[config.mk]
export PLATFORM = asap7
export DESIGN_NAME = mouse_motion_encoder_flat
export DESIGN_NICKNAME = d
export VERILOG_FILES = /design/src/rtl/mouse_pkg.sv /design/src/rtl/mouse_motion_encoder_if.sv /design/src/rtl/mouse_motion_encoder_tick.sv /design/src/rtl/mouse_motion_encoder.sv /design/src/flat_wrapper.sv
export SDC_FILE = /design/constraint.sdc
export NUM_CORES = 1
export LEC_CHECK = 0
export ABC_AREA = 1
export BUFFER_PORTS_ARGS = -buffer_cell BUFx2_ASAP7_75t_R
export CORE_MARGIN = 1.2
export CORE_UTILIZATION = 61
export CORNER = TC
export CTS_CLUSTER_SIZE = 12
export DETAILED_ROUTE_END_ITERATION = 8
export GPL_TIMING_DRIVEN = 1
export PLACE_DENSITY = 0.93
export SLEW_MARGIN = 20
export SYNTH_ARGS = -nofsm -noshare
export SYNTH_HDL_FRONTEND = slang
export SYNTH_SLANG_ARGS = --single-unit
[constraint.sdc]
# times in ps, capacitances in fF
create_clock -name clk -period 1260 [get_ports clk]
set_input_delay 315 -clock clk [delete_from_list [all_inputs] [get_ports clk]]
set_output_delay 315 -clock clk [all_outputs]
set_load 1 [all_outputs]
[src/rtl/mouse_pkg.sv]
// Shared constants and delta conditioning for the mouse-driven velocity producers.
package mouse_pkg;

  localparam int SCREEN_W_DEF = 640;
  localparam int SCREEN_H_DEF = 480;
  localparam int VX_MAX       = 1023;
  localparam int VY_MAX       = 511;
  localparam int DELTA_W      = 9;
  localparam int ACC_X_W      = 12;
  localparam int ACC_Y_W      = 11;

  // Conditioned delta carries one extra bit so that a negated -256 (+256) still fits.
  typedef logic signed [DELTA_W:0] cdelta_t;

  // Overflowed packets are pinned to the extreme value of their sign; Y is negated
  // so that downstream logic sees screen coordinates (down positive).
  function automatic cdelta_t condition_delta(input logic [DELTA_W-1:0] d,
                                              input logic               ovf,
                                              input logic               negate);
    cdelta_t v;
    if (ovf) v = d[DELTA_W-1] ? -10'sd256 : 10'sd255;
    else     v = {d[DELTA_W-1], d};
    return negate ? -v : v;
  endfunction

endpackage

[src/rtl/mouse_motion_encoder_if.sv]
// Packet-in / velocity-out bundle between the PS/2 receiver side and object movers.
interface mouse_motion_encoder_if;

  // mouseReady is a 1-cycle strobe qualifying mdx/mdy/xovf/yovf; there is no back-pressure.
  // velValid is a 1-cycle pulse; vx/vy/dx/dy hold their value until the next pulse.
  logic       mouseReady;
  logic [8:0] mdx;
  logic [8:0] mdy;
  logic       xovf;
  logic       yovf;
  logic       moveclk;
  logic [9:0] vx;
  logic [8:0] vy;
  logic       dx;
  logic       dy;
  logic       velValid;
  logic [9:0] cursorX;
  logic [8:0] cursorY;

  modport master (
    output mouseReady, mdx, mdy, xovf, yovf, moveclk,
    input  vx, vy, dx, dy, velValid, cursorX, cursorY
  );

  modport slave (
    input  mouseReady, mdx, mdy, xovf, yovf, moveclk,
    output vx, vy, dx, dy, velValid, cursorX, cursorY
  );

endinterface

[src/rtl/mouse_motion_encoder_tick.sv]
// moveclk_tick: brings the slow movement clock into clk and emits one pulse per rising edge.
module moveclk_tick (
  input  logic clk,
  input  logic rstn,
  input  logic async_i,
  output logic tick_o
);

  logic sync1_q;
  logic sync2_q;
  logic prev_q;
  logic tick_q;

  // Registered pulse: three clk edges after the asynchronous rise, falling edges ignored.
  always_ff @(posedge clk) begin
    if (!rstn) begin
      sync1_q <= 1'b0;
      sync2_q <= 1'b0;
      prev_q  <= 1'b0;
      tick_q  <= 1'b0;
    end else begin
      sync1_q <= async_i;
      sync2_q <= sync1_q;
      prev_q  <= sync2_q;
      tick_q  <= sync2_q & ~prev_q;
    end
  end

  assign tick_o = tick_q;

endmodule

[src/rtl/mouse_motion_encoder.sv]
// Accumulates PS/2 deltas per moveclk period, publishes speed/direction and tracks a clamped cursor.
module mouse_motion_encoder
  import mouse_pkg::*;
#(
  parameter int SCREEN_W  = SCREEN_W_DEF,
  parameter int SCREEN_H  = SCREEN_H_DEF,
  parameter int INIT_X    = 320,
  parameter int INIT_Y    = 240,
  parameter int VEL_SHIFT = 0
) (
  input logic                    clk,
  input logic                    rstn,
  mouse_motion_encoder_if.slave  bus
);

  localparam logic signed [12:0] ACC_X_HI = 13'sd2047;
  localparam logic signed [12:0] ACC_X_LO = -13'sd2048;
  localparam logic signed [11:0] ACC_Y_HI = 12'sd1023;
  localparam logic signed [11:0] ACC_Y_LO = -12'sd1024;
  localparam logic signed [11:0] CUR_X_HI = 12'(SCREEN_W - 1);
  localparam logic signed [11:0] CUR_Y_HI = 12'(SCREEN_H - 1);

  logic tick;

  moveclk_tick u_tick (
    .clk     (clk),
    .rstn    (rstn),
    .async_i (bus.moveclk),
    .tick_o  (tick)
  );

  cdelta_t cdx;
  cdelta_t cdy;
  assign cdx = condition_delta(bus.mdx, bus.xovf, 1'b0);
  assign cdy = condition_delta(bus.mdy, bus.yovf, 1'b1);

  logic signed [ACC_X_W-1:0] acc_x_q, acc_x_d, acc_x_upd, sat_x;
  logic signed [ACC_Y_W-1:0] acc_y_q, acc_y_d, acc_y_upd, sat_y;
  logic signed [ACC_X_W:0]   sum_x;
  logic signed [ACC_Y_W:0]   sum_y;
  logic [ACC_X_W-1:0]        abs_x, mag_x;
  logic [ACC_Y_W-1:0]        abs_y, mag_y;
  logic signed [11:0]        cur_x_sum, cur_y_sum;
  logic [9:0]                vx_q, vx_d, cursor_x_q, cursor_x_d;
  logic [8:0]                vy_q, vy_d, cursor_y_q, cursor_y_d;
  logic                      dx_q, dx_d, dy_q, dy_d, vel_valid_q, vel_valid_d;

  always_comb begin
    sum_x = {acc_x_q[ACC_X_W-1], acc_x_q} + {{3{cdx[9]}}, cdx};
    sum_y = {acc_y_q[ACC_Y_W-1], acc_y_q} + {{2{cdy[9]}}, cdy};

    if (sum_x > ACC_X_HI)      sat_x = ACC_X_HI[ACC_X_W-1:0];
    else if (sum_x < ACC_X_LO) sat_x = ACC_X_LO[ACC_X_W-1:0];
    else                       sat_x = sum_x[ACC_X_W-1:0];

    if (sum_y > ACC_Y_HI)      sat_y = ACC_Y_HI[ACC_Y_W-1:0];
    else if (sum_y < ACC_Y_LO) sat_y = ACC_Y_LO[ACC_Y_W-1:0];
    else                       sat_y = sum_y[ACC_Y_W-1:0];

    // A packet arriving on the tick cycle belongs to the period being published.
    acc_x_upd = bus.mouseReady ? sat_x : acc_x_q;
    acc_y_upd = bus.mouseReady ? sat_y : acc_y_q;

    abs_x = acc_x_upd[ACC_X_W-1] ? -acc_x_upd : acc_x_upd;
    abs_y = acc_y_upd[ACC_Y_W-1] ? -acc_y_upd : acc_y_upd;
    mag_x = abs_x >> VEL_SHIFT;
    mag_y = abs_y >> VEL_SHIFT;

    vx_d        = vx_q;
    vy_d        = vy_q;
    dx_d        = dx_q;
    dy_d        = dy_q;
    vel_valid_d = tick;
    acc_x_d     = acc_x_upd;
    acc_y_d     = acc_y_upd;
    if (tick) begin
      vx_d    = (mag_x > 12'(VX_MAX)) ? 10'(VX_MAX) : mag_x[9:0];
      vy_d    = (mag_y > 11'(VY_MAX)) ? 9'(VY_MAX)  : mag_y[8:0];
      dx_d    = acc_x_upd[ACC_X_W-1];
      dy_d    = acc_y_upd[ACC_Y_W-1];
      acc_x_d = '0;
      acc_y_d = '0;
    end

    cur_x_sum  = {2'b00, cursor_x_q} + {{2{cdx[9]}}, cdx};
    cur_y_sum  = {3'b000, cursor_y_q} + {{2{cdy[9]}}, cdy};
    cursor_x_d = cursor_x_q;
    cursor_y_d = cursor_y_q;
    if (bus.mouseReady) begin
      if (cur_x_sum < 12'sd0)         cursor_x_d = '0;
      else if (cur_x_sum > CUR_X_HI)  cursor_x_d = CUR_X_HI[9:0];
      else                            cursor_x_d = cur_x_sum[9:0];
      if (cur_y_sum < 12'sd0)         cursor_y_d = '0;
      else if (cur_y_sum > CUR_Y_HI)  cursor_y_d = CUR_Y_HI[8:0];
      else                            cursor_y_d = cur_y_sum[8:0];
    end
  end

  always_ff @(posedge clk) begin
    if (!rstn) begin
      acc_x_q     <= '0;
      acc_y_q     <= '0;
      vx_q        <= '0;
      vy_q        <= '0;
      dx_q        <= 1'b0;
      dy_q        <= 1'b0;
      vel_valid_q <= 1'b0;
      cursor_x_q  <= 10'(INIT_X);
      cursor_y_q  <= 9'(INIT_Y);
    end else begin
      acc_x_q     <= acc_x_d;
      acc_y_q     <= acc_y_d;
      vx_q        <= vx_d;
      vy_q        <= vy_d;
      dx_q        <= dx_d;
      dy_q        <= dy_d;
      vel_valid_q <= vel_valid_d;
      cursor_x_q  <= cursor_x_d;
      cursor_y_q  <= cursor_y_d;
    end
  end

  assign bus.vx       = vx_q;
  assign bus.vy       = vy_q;
  assign bus.dx       = dx_q;
  assign bus.dy       = dy_q;
  assign bus.velValid = vel_valid_q;
  assign bus.cursorX  = cursor_x_q;
  assign bus.cursorY  = cursor_y_q;

endmodule
[src/flat_wrapper.sv]
// flat-port wrapper written by rule: the top's interface ports become plain ports
module mouse_motion_encoder_flat import mouse_pkg::*;
#(
  parameter int SCREEN_W  = SCREEN_W_DEF,
  parameter int SCREEN_H  = SCREEN_H_DEF,
  parameter int INIT_X    = 320,
  parameter int INIT_Y    = 240,
  parameter int VEL_SHIFT = 0
)
  (clk, rstn, bus_mouseReady, bus_mdx, bus_mdy, bus_xovf, bus_yovf, bus_moveclk, bus_vx, bus_vy, bus_dx, bus_dy, bus_velValid, bus_cursorX, bus_cursorY);
  mouse_motion_encoder_if bus_i ();
  input logic clk;
  input logic rstn;
  input wire logic [$bits(bus_i.mouseReady)-1:0] bus_mouseReady;
  input wire logic [$bits(bus_i.mdx)-1:0] bus_mdx;
  input wire logic [$bits(bus_i.mdy)-1:0] bus_mdy;
  input wire logic [$bits(bus_i.xovf)-1:0] bus_xovf;
  input wire logic [$bits(bus_i.yovf)-1:0] bus_yovf;
  input wire logic [$bits(bus_i.moveclk)-1:0] bus_moveclk;
  output wire logic [$bits(bus_i.vx)-1:0] bus_vx;
  output wire logic [$bits(bus_i.vy)-1:0] bus_vy;
  output wire logic [$bits(bus_i.dx)-1:0] bus_dx;
  output wire logic [$bits(bus_i.dy)-1:0] bus_dy;
  output wire logic [$bits(bus_i.velValid)-1:0] bus_velValid;
  output wire logic [$bits(bus_i.cursorX)-1:0] bus_cursorX;
  output wire logic [$bits(bus_i.cursorY)-1:0] bus_cursorY;
  assign bus_i.mouseReady = bus_mouseReady;
  assign bus_i.mdx = bus_mdx;
  assign bus_i.mdy = bus_mdy;
  assign bus_i.xovf = bus_xovf;
  assign bus_i.yovf = bus_yovf;
  assign bus_i.moveclk = bus_moveclk;
  assign bus_vx = bus_i.vx;
  assign bus_vy = bus_i.vy;
  assign bus_dx = bus_i.dx;
  assign bus_dy = bus_i.dy;
  assign bus_velValid = bus_i.velValid;
  assign bus_cursorX = bus_i.cursorX;
  assign bus_cursorY = bus_i.cursorY;
  mouse_motion_encoder #(.SCREEN_W(SCREEN_W), .SCREEN_H(SCREEN_H), .INIT_X(INIT_X), .INIT_Y(INIT_Y), .VEL_SHIFT(VEL_SHIFT)) u_core (.clk(clk), .rstn(rstn), .bus(bus_i));
endmodule
Yosys cells after proc, flatten, opt, wreduce, memory -nomap -nowiden
Index checks and enable logic that the tools add are counted.
{"block": "totals", "out_inout_bits": 41, "word_cells": 52, "regBits": 68, "inputBits": 24}
{"block": "op_classes", "n_bitwise": 3, "n_reduce_logical": 1, "n_mux": 18, "add_sub_neg": 7, "magnitude_cmp": 10}
{"operator": "$mux 10", "count": 7}
{"operator": "$mux 12", "count": 4}
{"operator": "$mux 11", "count": 4}
{"operator": "$mux 9", "count": 3}
{"operator": "$add 11x10->12", "count": 2}
{"operator": "$gt 12x10->1 const B", "count": 2}
{"operator": "$gt 12x11->1 const B", "count": 2}
{"operator": "$lt 12x1->1 const B", "count": 2}
{"operator": "$add 12x10->13", "count": 1}
{"operator": "$gt 13x12->1 const B", "count": 1}
{"operator": "$lt 13x12->1 const B", "count": 1}
{"operator": "$lt 12x11->1 const B", "count": 1}
{"operator": "$neg 12->12", "count": 1}
{"operator": "$add 10x10->11", "count": 1}
{"operator": "$gt 11x9->1 const B", "count": 1}
{"operator": "$neg 11->11", "count": 1}
{"operator": "$neg 10->10", "count": 1}
{"operator": "$not 1->1", "count": 2}
{"operator": "$reduce_or 2->1", "count": 1}
{"operator": "$and 1x1->1", "count": 1}

Logic depth before layout (Yosys ltp)
Gate-level depths: netlist (run 1).
{"block": "logic_depth", "depth_word": 12, "depth_mapped": 27, "mapped_depth_nobuf": 27}

Hierarchy
A second synthesis (run 1) with hierarchy kept.
{"block": "unflattened", "cells_unflattened": 773, "area_unflattened_um2": 86.532}
{"module": "mouse_motion_encoder", "seq_area_each_um2": 18.662, "cells_each": 762, "area_each_um2": 84.651, "n_inst": 1}
{"module": "moveclk_tick", "seq_area_each_um2": 1.166, "cells_each": 11, "area_each_um2": 1.881, "n_inst": 1}

Worst setup path before layout (run 1)
Ideal clock, no wire load.
{"block": "synth_path", "path_type": "input to register", "from": "input port bus_xovf", "to": "register u_core.vx_q[7], in the netlist u_core.bus.vx[7]", "n_path_buf": 0, "setup_ps": 18.8, "arrival_ps": 1042.7, "slack_ps": 198.5, "path_stages": 27, "t_required_ps": 1241.2, "path_cell_list": "INVx2 -> NOR2x1 -> AOI21x1 -> XOR2x2 -> OR2x2 -> OAI21x1 -> FAx1 -> AO21x1 -> OA211x2 -> OAI21x1 -> AO21x1 -> NAND2x1 -> OA21x2 -> FAx1 -> AND2x2 -> NOR2x1 -> INVx1 -> AO21x1 -> OAI21x1 -> AND2x2 -> AND3x1 -> OAI21x1 -> NOR2x1 -> AOI21x1 -> NOR2x1 -> NOR2x1 -> OAI22x1"}
{"block": "synth_between", "elab_chain_len": 10, "elab_cells_between_ends": 11, "classes_between": "add/sub: 2; order compare: 3; mux: 6"}
{"item": "from (decl)", "line_no": "flat_wrapper.sv:17", "text": "input wire logic [$bits(bus_i.xovf)-1:0] bus_xovf;"}
{"item": "$mux 10 *", "line_no": "mouse_pkg.sv:21", "text": "if (ovf) v = d[DELTA_W-1] ? -10'sd256 : 10'sd255;"}
{"item": "$add 12x10->13 *", "line_no": "mouse_motion_encoder.sv:49", "text": "sum_x = {acc_x_q[ACC_X_W-1], acc_x_q} + {{3{cdx[9]}}, cdx};"}
{"item": "$lt 13x12->1", "line_no": "mouse_motion_encoder.sv:53", "text": "else if (sum_x < ACC_X_LO) sat_x = ACC_X_LO[ACC_X_W-1:0];"}
{"item": "$mux 12", "line_no": "mouse_motion_encoder.sv:53"}
{"item": "$mux 12 *", "line_no": "mouse_motion_encoder.sv:52", "text": "if (sum_x > ACC_X_HI) sat_x = ACC_X_HI[ACC_X_W-1:0];"}
{"item": "$mux 12 *", "line_no": "mouse_motion_encoder.sv:61", "text": "acc_x_upd = bus.mouseReady ? sat_x : acc_x_q;"}
{"item": "$neg 12->12", "line_no": "mouse_motion_encoder.sv:64", "text": "abs_x = acc_x_upd[ACC_X_W-1] ? -acc_x_upd : acc_x_upd;"}
{"item": "$mux 12 *", "line_no": "mouse_motion_encoder.sv:64"}
{"item": "$gt 12x10->1", "line_no": "mouse_motion_encoder.sv:77", "text": "vx_d = (mag_x > 12'(VX_MAX)) ? 10'(VX_MAX) : mag_x[9:0];"}
{"item": "$mux 10 *", "line_no": "mouse_motion_encoder.sv:77"}
{"item": "to (signal assigned)", "line_no": "mouse_motion_encoder.sv:113", "text": "vx_q <= vx_d;"}
{"item": "to (decl)", "line_no": "mouse_motion_encoder.sv:44", "text": "logic [9:0] vx_q, vx_d, cursor_x_q, cursor_x_d;"}
Mark *: on every way between the ends. The rest lies on a longest branch, timed or not.
A chain may end at the register's enable or synchronous reset.

Worst setup path after layout (run 1)
{"block": "layout_path", "from": "input port bus_mdx[8]", "to": "register u_core.vx_q[7], in the netlist u_core.bus.vx[7]"}
{"block": "layout_between", "elab_chain_len": 11, "elab_cells_between_ends": 12, "classes_between": "add/sub: 2; order compare: 3; mux: 7"}
{"item": "from (decl)", "line_no": "flat_wrapper.sv:15", "text": "input wire logic [$bits(bus_i.mdx)-1:0] bus_mdx;"}
{"item": "$mux 10", "line_no": "mouse_pkg.sv:21"}
{"item": "$mux 10 *", "line_no": "mouse_pkg.sv:21"}
{"item": "$add 12x10->13 *", "line_no": "mouse_motion_encoder.sv:49"}
{"item": "$lt 13x12->1", "line_no": "mouse_motion_encoder.sv:53"}
{"item": "$mux 12", "line_no": "mouse_motion_encoder.sv:53"}
{"item": "$mux 12 *", "line_no": "mouse_motion_encoder.sv:52"}
{"item": "$mux 12 *", "line_no": "mouse_motion_encoder.sv:61"}
{"item": "$neg 12->12", "line_no": "mouse_motion_encoder.sv:64"}
{"item": "$mux 12 *", "line_no": "mouse_motion_encoder.sv:64"}
{"item": "$gt 12x10->1", "line_no": "mouse_motion_encoder.sv:77"}
{"item": "$mux 10 *", "line_no": "mouse_motion_encoder.sv:77"}
Marked as above.

==> results.yml, run 1 <==
synth:
  synth-async-reset-ratio: 0
  synth_area_sq_um: 87.52
  yosysTopAreaCell: "DFFHQNx1"
  synthFlopType: "DFFHQNx1"
  ys_types: 35
  synth-seq-area-share: 0.2266
  synth_top_cell_area_share: 0.2266
  synth.area.top_cells: "DFFHQNx1, NOR2x1, OAI21x1"
  yosysWarnings: 1
  synth_fp_nets: 810
  ys_seq_elements: 68
  avgSynthCellArea_sq_um: 0.1135
  synthCells: 771
cells_and_area:
  layout.nets: 865
  diodes: 0
  fin_util: 0.6832
  layout-drive-gt1-share: 0.2551
  final.fill_count: 713
  area_growth_pct: 8.146
  multi_input_area_sq_um: 59.37
  seq_area_sq_um: 19.83
clock_tree:
  cts_tree: "done"
  clockBufferDepth: 2
  ctsHoldBuffers: 0
  clock-root-buffer: "BUFx4"
  clk_latency_ps: 64
  cts_resized: 0
  cts_sinks: 68
  clkTransAtPathRegs_ps: 24
  htreeDepth: 3
  cts_setup_buffers: 0
  cts_buffers: 9
die:
  fp.dieH_um: 14.38
  die_x_um: 14.38
  start_util: 0.6317
  dieArea_sq_um: 206.7
  num_io_pins: 65
  rows: 43
  core-area_sq_um: 138.6
sta:
  setup_tns_ps: 0
  hold_viol: 0
  final.setup_skew_ps: 4.378
  holdWs_ps: 46.39
  min_period_ps: 1098
  period_share: 0.8712
  rsz0062_at_grt: "false"
  max_slew_margin: 0.3154
  worstMarginPinSlew_ps: 219.1
  fmax_mhz: 911.0
  timing.final.max_slew_violations: 0
  finalSetupViolCount: 0
drt:
  viasPerCell: 6.642
  wl_um: 1562
  firstDrtPassIters: 3
  route.detailed.drc: 0
  ant_nets: 0
  wl_per_cell_um: 1.703
  route.vias.total: 6091
  drtIter0Drc: 117
placed_design:
  port_buffers: 64
  post-dp-hpwl_um: 1272
  gp_congestion: 0.5514
global_routing:
  grt-ovfl-total: 0
  grt_pass1_vias: 5864
  grt_max_degree: 30
  track_usage: 0.09481
  grt_first_pass_wirelength_um: 2624
worst_setup_path:
  r2r_start: "u_core.acc_x_q[1]"
  crit_required_ps: 1307
  endpoint_kind: "register"
  cp-start-kind: "input pin"
  rrSetupSlack_ps: 460
  worst_ep_arrival_time_ps: 1145
  r2r_end: "u_core.bus.vx[7]"
  worst_r2r_path_depth: 25
  crit_type: "in -> reg"
  critPathMaxFanout: 13
job:
  drv_cap: 0
worst_hold_path:
  hold_path_class: "reg -> reg"
  hp-start: "u_core.u_tick.sync1_q"
  whs_endpoint: "u_core.u_tick.sync2_q"
  min_path_cells: 1
power_and_ir_drop:
  p_leak_nw: 71.98
  vdd_drop_max_mv: 1.112
  p_per_area_nw_per_um2: 2874
  fin_total_pwr_mw: 0.2720
outcome:
  outcome: "finished clean"
## flip-flops by register name, summed over array words and instances (netlist names)
name	flops
u_core.bus.dy	1
u_core.acc_x_q	12
u_core.u_tick.tick_o	1
u_core.bus.velValid	1
u_core.bus.vx	10
u_core.u_tick.sync1_q	1
u_core.acc_y_q	11
u_core.u_tick.prev_q	1
u_core.bus.dx	1
u_core.u_tick.sync2_q	1
u_core.bus.cursorY	9
u_core.bus.vy	9
u_core.bus.cursorX	10
## power breakdown
| part | internal (mW) | switching, mW |
|---|---|---|
| Clock | 0.0207 | 0.0255 |
| Sequential | 0.0746 | 0.00604 |
| Combinational | 0.0632 | 0.0820 |
| Total | 0.158 | 0.114 |
## metrics by stage
step,std cells,setup WS [ps],cell area (sq um)
after floorplan,771,198.5,87.52
after global placement,901,126.1,92.93
after detailed placement,901,108.5,92.93
after CTS,917,171.4,94.65
after global routing,917,136.5,94.65
final,917,162.3,94.65
## routing by layer
metal,GRT usage,vias to the layer above,wire (um)
M3,0.2091,273,847
M2,0.2025,3255,563
M1,-,2512,-
M4,0.02396,51,115
M7,0,-,0
M5,0.02125,0,36
M6,0,0,0
## worst max-delay path by stage
stage	startpoint	end	slack, ps	cells after the start
2_1_floorplan	bus_xovf	u_core.bus.vx[7]	199	27
3_3_place_gp	bus_mdx[8]	u_core.bus.vx[7]	126	27
3_5_place_dp	bus_mdx[8]	u_core.bus.vx[7]	108	27
4_1_cts	bus_mdx[8]	u_core.bus.vx[7]	171	27
5_1_grt	bus_mdx[8]	u_core.bus.vx[7]	136	27
6_report	bus_mdx[8]	u_core.bus.vx[7]	162	27
## cell usage in the layout, fill, tap and decap left out, drive strengths merged
cell type	Yosys	final
AND2	38	38
AND3	9	9
AO21	44	44
AO22	8	8
AO221	3	3
AO32	1	1
AOI21	57	57
AOI211	1	1
AOI221	1	1
BUF	22	78
DFFHQN	68	68
FA	15	15
INV	145	149
MAJ	7	7
NAND2	70	70
NAND3	11	11
NOR2	112	112
NOR3	6	6
OA21	18	18
OA211	2	2
OAI21	66	66
OAI22	9	9
OR2	6	6
OR3	8	8
OR4	1	1
XNOR2	9	9
XOR2	34	34
## Yosys cell counts, types with 2 or more instances
cell and number:
INVx1 142, NOR2x1 105, DFFHQNx1 68, NAND2x1 66
OAI21x1 66, AOI21x1 57, AO21x1 43, AND2x2 37
XOR2x2 34, OA21x2 18, BUFx2 17, FAx1 15
NAND3x1 10, AND3x1 9, OAI22x1 9, XNOR2x2 9
AO22x1 8, OR3x1 8, MAJx2 7, NOR2x2 7
NOR3x1 6, OR2x2 6, BUFx6f 4, NAND2x2 4
AO221x1 3, INVx2 3, OA211x2 2
## worst max-delay path, cell delays in order
cell,delay (ps)
BUFx2,38
NOR2x1,43
AOI21x1,38
XOR2x2,36
OR2x2,27
OAI21x1,14
FAx1,31
AO21x1,29
OA211x2,32
OAI21x1,16
AO21x1,27
NAND2x1,15
OA21x2,28
FAx1,71
AND2x2,43
NOR2x1,32
INVx1,29
AO21x1,30
OAI21x1,16
AND2x2,32
AND3x1,34
OAI21x1,24
NOR2x1,26
AOI21x1,21
NOR2x1,48
NOR2x1,29
OAI22x1,15
## layout make-up
type,instances,area share
clock buffer,12,0.01433
tap,86,0.02649
sequential,68,0.2095
clock inverter,4,0.003851
multi-input combinational,536,0.6272
timing repair buffer,66,0.05114
inverter,145,0.06747
## cells by family (layout without fill, tap and decap cells)
logic type	after synthesis	after routing	share of synthesized area
xor gates and xnor gates	43	43	0.07879
DFF	68	68	0.2266
AOI/OAI and AO/OA	210	210	0.2694
adders and majority gates	22	22	0.04548
and+or+nand+nor	261	261	0.2847
buffers and inverters	167	227	0.09512
Power figures use the tool's default switching activity.
==> run 2, diff against run 1 <==
Settings changed: SYNTH_HIERARCHICAL from default to 1, SYNTH_MINIMUM_KEEP_SIZE from default to 0.
==> run 2 against run 1 <==
Sequential power rose by 0.7%. Synthesized area decreased by 1.1%. Clock skew fell by 0.54 ps. Cell area shrank 0.22%. Clock power increased by 13%. Count of clock-buffer cells in the layout increased by 1. Wire length is 1.6% lower. Global-route usage hardly changed. First-iteration DRC count shrank 50%. Via count down 0.59%. Total power up 1.0%. Largest cell class unchanged. Largest power group unchanged. Highest routed layer unchanged.
==> results.yml, run 2 <==
synth:
  synth.area.top_cells: "DFFHQNx1, OAI21x1, NAND2x1"
  avgSynthCellArea_sq_um: 0.1119
  synth_top_cell_area_share: 0.2291
  synth_area_sq_um: 86.53
  ys_types: 35
  synth_common_cells: "INVx1, NAND2x1, NOR2x1"
  yosysWarnings: 34
  yosys.cell_count.top_type: "INVx1"
  yosysTopAreaCell: "DFFHQNx1"
  synthCells: 773
  ys_seq_elements: 68
  synth-seq-area-share: 0.2291
  synth-async-reset-ratio: 0
  synth_fp_nets: 812
  synthFlopType: "DFFHQNx1"
drt:
  route.vias.total: 6055
  wl_per_cell_um: 1.667
  ant_nets: 0
  firstDrtPassIters: 4
  wl_um: 1537
  route.detailed.drc: 0
  drtIter0Drc: 58
  viasPerCell: 6.567
power_and_ir_drop:
  vdd_drop_max_mv: 1.109
  p_per_area_nw_per_um2: 2909
  p_leak_nw: 73.44
  fin_total_pwr_mw: 0.2747
worst_setup_path:
  crit_required_ps: 1309
  path_common_cell: "NAND2x1"
  r2r_end: "u_core/bus.vy[7]"
  cp-start-kind: "input pin"
  crit_type: "in -> reg"
  max_stage_delay_ps: 62
  timing.critical_path.from: "bus_yovf"
  worst_r2r_path_depth: 29
  endpoint_kind: "register"
  rrSetupSlack_ps: 476
  critPathMaxFanout: 9
  crit_slowest_cell: "FAx1"
  r2r_start: "u_core/acc_y_q[0]"
  worst_ep_arrival_time_ps: 1139
sta:
  hold_viol: 0
  period_share: 0.8650
  min_period_ps: 1090
  final.setup_skew_ps: 3.838
  finalWorstSetupSlack_ps: 170.1
  rsz0062_at_grt: "false"
  max_slew_margin: 0.3421
  holdWs_ps: 49.31
  worstMarginPinSlew_ps: 210.5
  setup_tns_ps: 0
  timing.final.max_slew_violations: 0
  fmax_mhz: 917.5
  finalSetupViolCount: 0
worst_hold_path:
  min_path_cells: 1
  whs_endpoint: "u_core/u_tick/sync2_q"
  hp-start: "u_core/u_tick/sync1_q"
  hold_path_class: "reg -> reg"
placed_design:
  port_buffers: 64
  gp_congestion: 0.5599
  placed_area_sq_um: 92.03
  dp_slack_ps: 106.2
  post-dp-hpwl_um: 1221
die:
  core-area_sq_um: 137.3
  start_util: 0.6302
  num_io_pins: 65
  fp.dieH_um: 14.31
  die_x_um: 14.31
  rows: 43
  dieArea_sq_um: 204.8
clock_tree:
  clock-root-buffer: "BUFx4"
  cts_buffers: 9
  cts_resized: 0
  cts_tree: "done"
  clk_latency_ps: 64
  clockBufferDepth: 2
  htreeDepth: 3
  ctsHoldBuffers: 0
  clkTransAtPathRegs_ps: 22
  cts_setup_buffers: 0
  cts_sinks: 68
cells_and_area:
  multi_input_area_sq_um: 58.07
  layout-drive-gt1-share: 0.2715
  final_cell_mix: "INVx1, NAND2x1, NOR2x1"
  fin_area_sq_um: 94.45
  final_common_cell: "INVx1"
  largest_reg_flops: 12
  layout.nets: 871
  seq_area_sq_um: 19.83
  final.fill_count: 723
  diodes: 0
  area_growth_pct: 9.149
  largest_registers: "u_core/acc_x_q (12), u_core/acc_y_q (11)"
  top_register: "u_core/acc_x_q"
global_routing:
  grt_pass1_vias: 5771
  grt-ovfl-total: 0
  grt_max_degree: 31
  grt_first_pass_wirelength_um: 2612
  track_usage: 0.09466
outcome:
  outcome: "finished clean"
job:
  drv_cap: 0
## run 2: worst max-delay path by stage
stage	to	slack (ps)
finish	u_core/bus.vy[7]	170
floorplan	u_core/bus.vy[0]	188
global placement	u_core/bus.vy[4]	120
global route	u_core/bus.vy[6]	137
CTS	u_core/bus.vy[7]	176
detailed placement	u_core/bus.vy[5]	106
## run 2: through the flow
stage,util,instances
detailed placement,0.6703,904
global placement,0.6703,904
finish,0.6879,922
floorplan,-,773
CTS,0.6847,919
global route,0.6879,922
## run 2: logic make-up (layout without fill, tap and decap cells)
logic type | after synthesis | after routing | share of synthesized area
compound gates | 198 | 198 | 0.2532
xor+xnor | 41 | 41 | 0.07599
fa+ha+maj | 20 | 20 | 0.04297
buf+inv | 173 | 236 | 0.09975
flops | 68 | 68 | 0.2291
simple gates | 273 | 273 | 0.2989
## run 2: routing by layer
layer / routed length (um) / vias up / track usage
M7: 0 / - / 0
M6: 0 / 0 / 0
M5: 33 / 0 / 0.02145
M4: 141 / 41 / 0.03370
M3: 734 / 304 / 0.1838
M2: 627 / 3230 / 0.2212
M1: - / 2480 / -
## run 2: area by class of cell
type | count | area share
Clock buffer | 13 | 0.01945
Clock inverter | 2 | 0.001544
Inverter | 153 | 0.07271
Multi-Input combinational cell | 532 | 0.6149
Sequential cell | 68 | 0.2099
Tap cell | 86 | 0.02655
Timing Repair Buffer | 68 | 0.05496
## run 2: where the power goes
group          leakage, nW  internal, mW  total, mW  switching, mW
Sequential            15.2        0.0747     0.0812        0.00649
Clock                 2.63        0.0287     0.0524         0.0237
Combinational         55.6        0.0616      0.141         0.0795
Total                 73.4         0.165      0.275          0.110
## run 2: critical path, delay by kind of cell
kind	cells	cell delay (ps)
and+or+nand+nor	17	373
AOI/OAI and AO/OA	12	291
adders and majority gates	2	93
buffers and inverters	2	59
==> run 3, diff against run 2 <==
Settings changed: MAX_ROUTING_LAYER from default to M5, PLACE_DENSITY 0.93 to 0.83.
==> run 3 against run 2 <==
Die area stayed put. Final cell count stayed put. Critical path type unchanged. Wire length is 3.3% higher. Largest power group unchanged. Total power is 5.1% higher. Via count is 0.66% lower. Clock skew is 0.14 ps higher.
==> results.yml, run 3 (synthesis gave the netlist of run 2 again) <==
outcome:
  outcome: "finished clean"
clock_tree:
  clkTransAtPathRegs_ps: 24
  ctsHoldBuffers: 0
  clk_latency_ps: 64
  clock-root-buffer: "BUFx4"
  cts_tree: "done"
  cts_setup_buffers: 0
  cts_sinks: 68
  cts_buffers: 9
  htreeDepth: 3
  cts_resized: 0
  clockBufferDepth: 2
worst_setup_path:
  worst_ep_arrival_time_ps: 1138
  crit_type: "in -> reg"
  max_stage_delay_ps: 52
  endpoint_kind: "register"
  rrSetupSlack_ps: 478
  cp_num_buf_inv: 2
  timing.critical_path.from: "bus_yovf"
  r2r_start: "u_core/acc_y_q[0]"
  critPathMaxFanout: 9
  cp-start-kind: "input pin"
  cp_top_family: "simple AND/OR/NAND/NOR gates"
  crit_slowest_cell: "FAx1"
  crit_required_ps: 1310
  path_common_cell: "NAND2x1"
die:
  die_x_um: 14.31
  num_io_pins: 65
  dieArea_sq_um: 204.8
  rows: 43
  fp.dieH_um: 14.31
  start_util: 0.6302
  core-area_sq_um: 137.3
placed_design:
  gp_congestion: 0.6383
  placed_area_sq_um: 92.32
  post-dp-hpwl_um: 1283
  port_buffers: 64
sta:
  rsz0062_at_grt: "false"
  timing.final.max_slew_violations: 0
  holdWs_ps: 49.66
  finalSetupViolCount: 0
  setup_tns_ps: 0
  hold_viol: 0
  final.setup_skew_ps: 3.976
  worstMarginPinSlew_ps: 206.1
  min_period_ps: 1089
  fmax_mhz: 918.7
  period_share: 0.8639
  max_slew_margin: 0.3561
cells_and_area:
  largest_reg_flops: 12
  final.fill_count: 744
  layout-drive-gt1-share: 0.2715
  multi_input_area_sq_um: 58.07
  top_register: "u_core/acc_x_q"
  seq_area_sq_um: 19.83
  fin_area_sq_um: 94.96
  area_growth_pct: 9.739
  layout.nets: 870
  final_common_cell: "INVx1"
  largest_registers: "u_core/acc_x_q (12), u_core/acc_y_q (11)"
  final_cell_mix: "INVx1, NAND2x1, NOR2x1"
  diodes: 0
drt:
  route.vias.total: 6015
  viasPerCell: 6.524
  wirelength_m2_um: 639
  route.detailed.drc: 0
  wl_um: 1587
  firstDrtPassIters: 4
  m3_length_um: 788
  drtIter0Drc: 89
  wl_m4_um: 126
  ant_nets: 0
  wl_per_cell_um: 1.721
power_and_ir_drop:
  vdd_drop_max_mv: 1.100
  p_per_area_nw_per_um2: 3040
  p_leak_nw: 74.32
job:
  drv_cap: 0
global_routing:
  track_usage: 0.1275
  grt_max_degree: 27
  grt_first_pass_wirelength_um: 2688
  grt-ovfl-total: 0
  grt_pass1_vias: 5952
worst_hold_path:
  hold_path_class: "reg -> reg"
  hp-start: "u_core/u_tick/sync1_q"
## run 3: cell types whose count changed in the layout (fill, tap and decap cells not counted)
cell and change:
BUFx4f +1, BUFx2 -1, INVx6 +1, BUFx10 +1
BUFx24 +1, INVx3 -2, BUFx6f -1
## run 3: power breakdown
group,total [mW],switching (mW),internal [mW]
clock,0.0657,0.0252,0.0404
sequential,0.0813,0.00658,0.0747
combinational,0.142,0.0802,0.0615
## run 3: worst paths after layout
check,to,cells past startpoint
max,u_core/bus.vy[7],33
min,u_core/u_tick/sync2_q,1
max reg2reg,u_core/bus.vy[7],29
min reg2reg,u_core/u_tick/sync2_q,1
## run 3: stage by stage
stage,util,worst slack [ps],power (mW),cells
6_report,0.6916,171.5,0.2887,922
5_1_grt,0.6916,136.6,0.2984,922
4_1_cts,0.6916,172.5,0.2891,922
3_5_place_dp,0.6724,99.91,0.2249,906
3_3_place_gp,0.6703,120.5,0.2226,904
2_1_floorplan,-,188.3,0.2087,773
## run 3: area by class of cell
cell class              count  share of cell area
clock inverters             1            0.001228
multi-input cells         532              0.6115
flip-flops and latches     68              0.2088
well taps                  86             0.02641
inverters                 153             0.07232
repair buffers             67             0.05312
clock buffers              15             0.02656
## run 3: metal layers
layer	track usage	share of wire
M7	-	0
M6	-	0
M5	0.02126	0.021
M4	0.02970	0.079
M3	0.1989	0.50
M2	0.2239	0.40
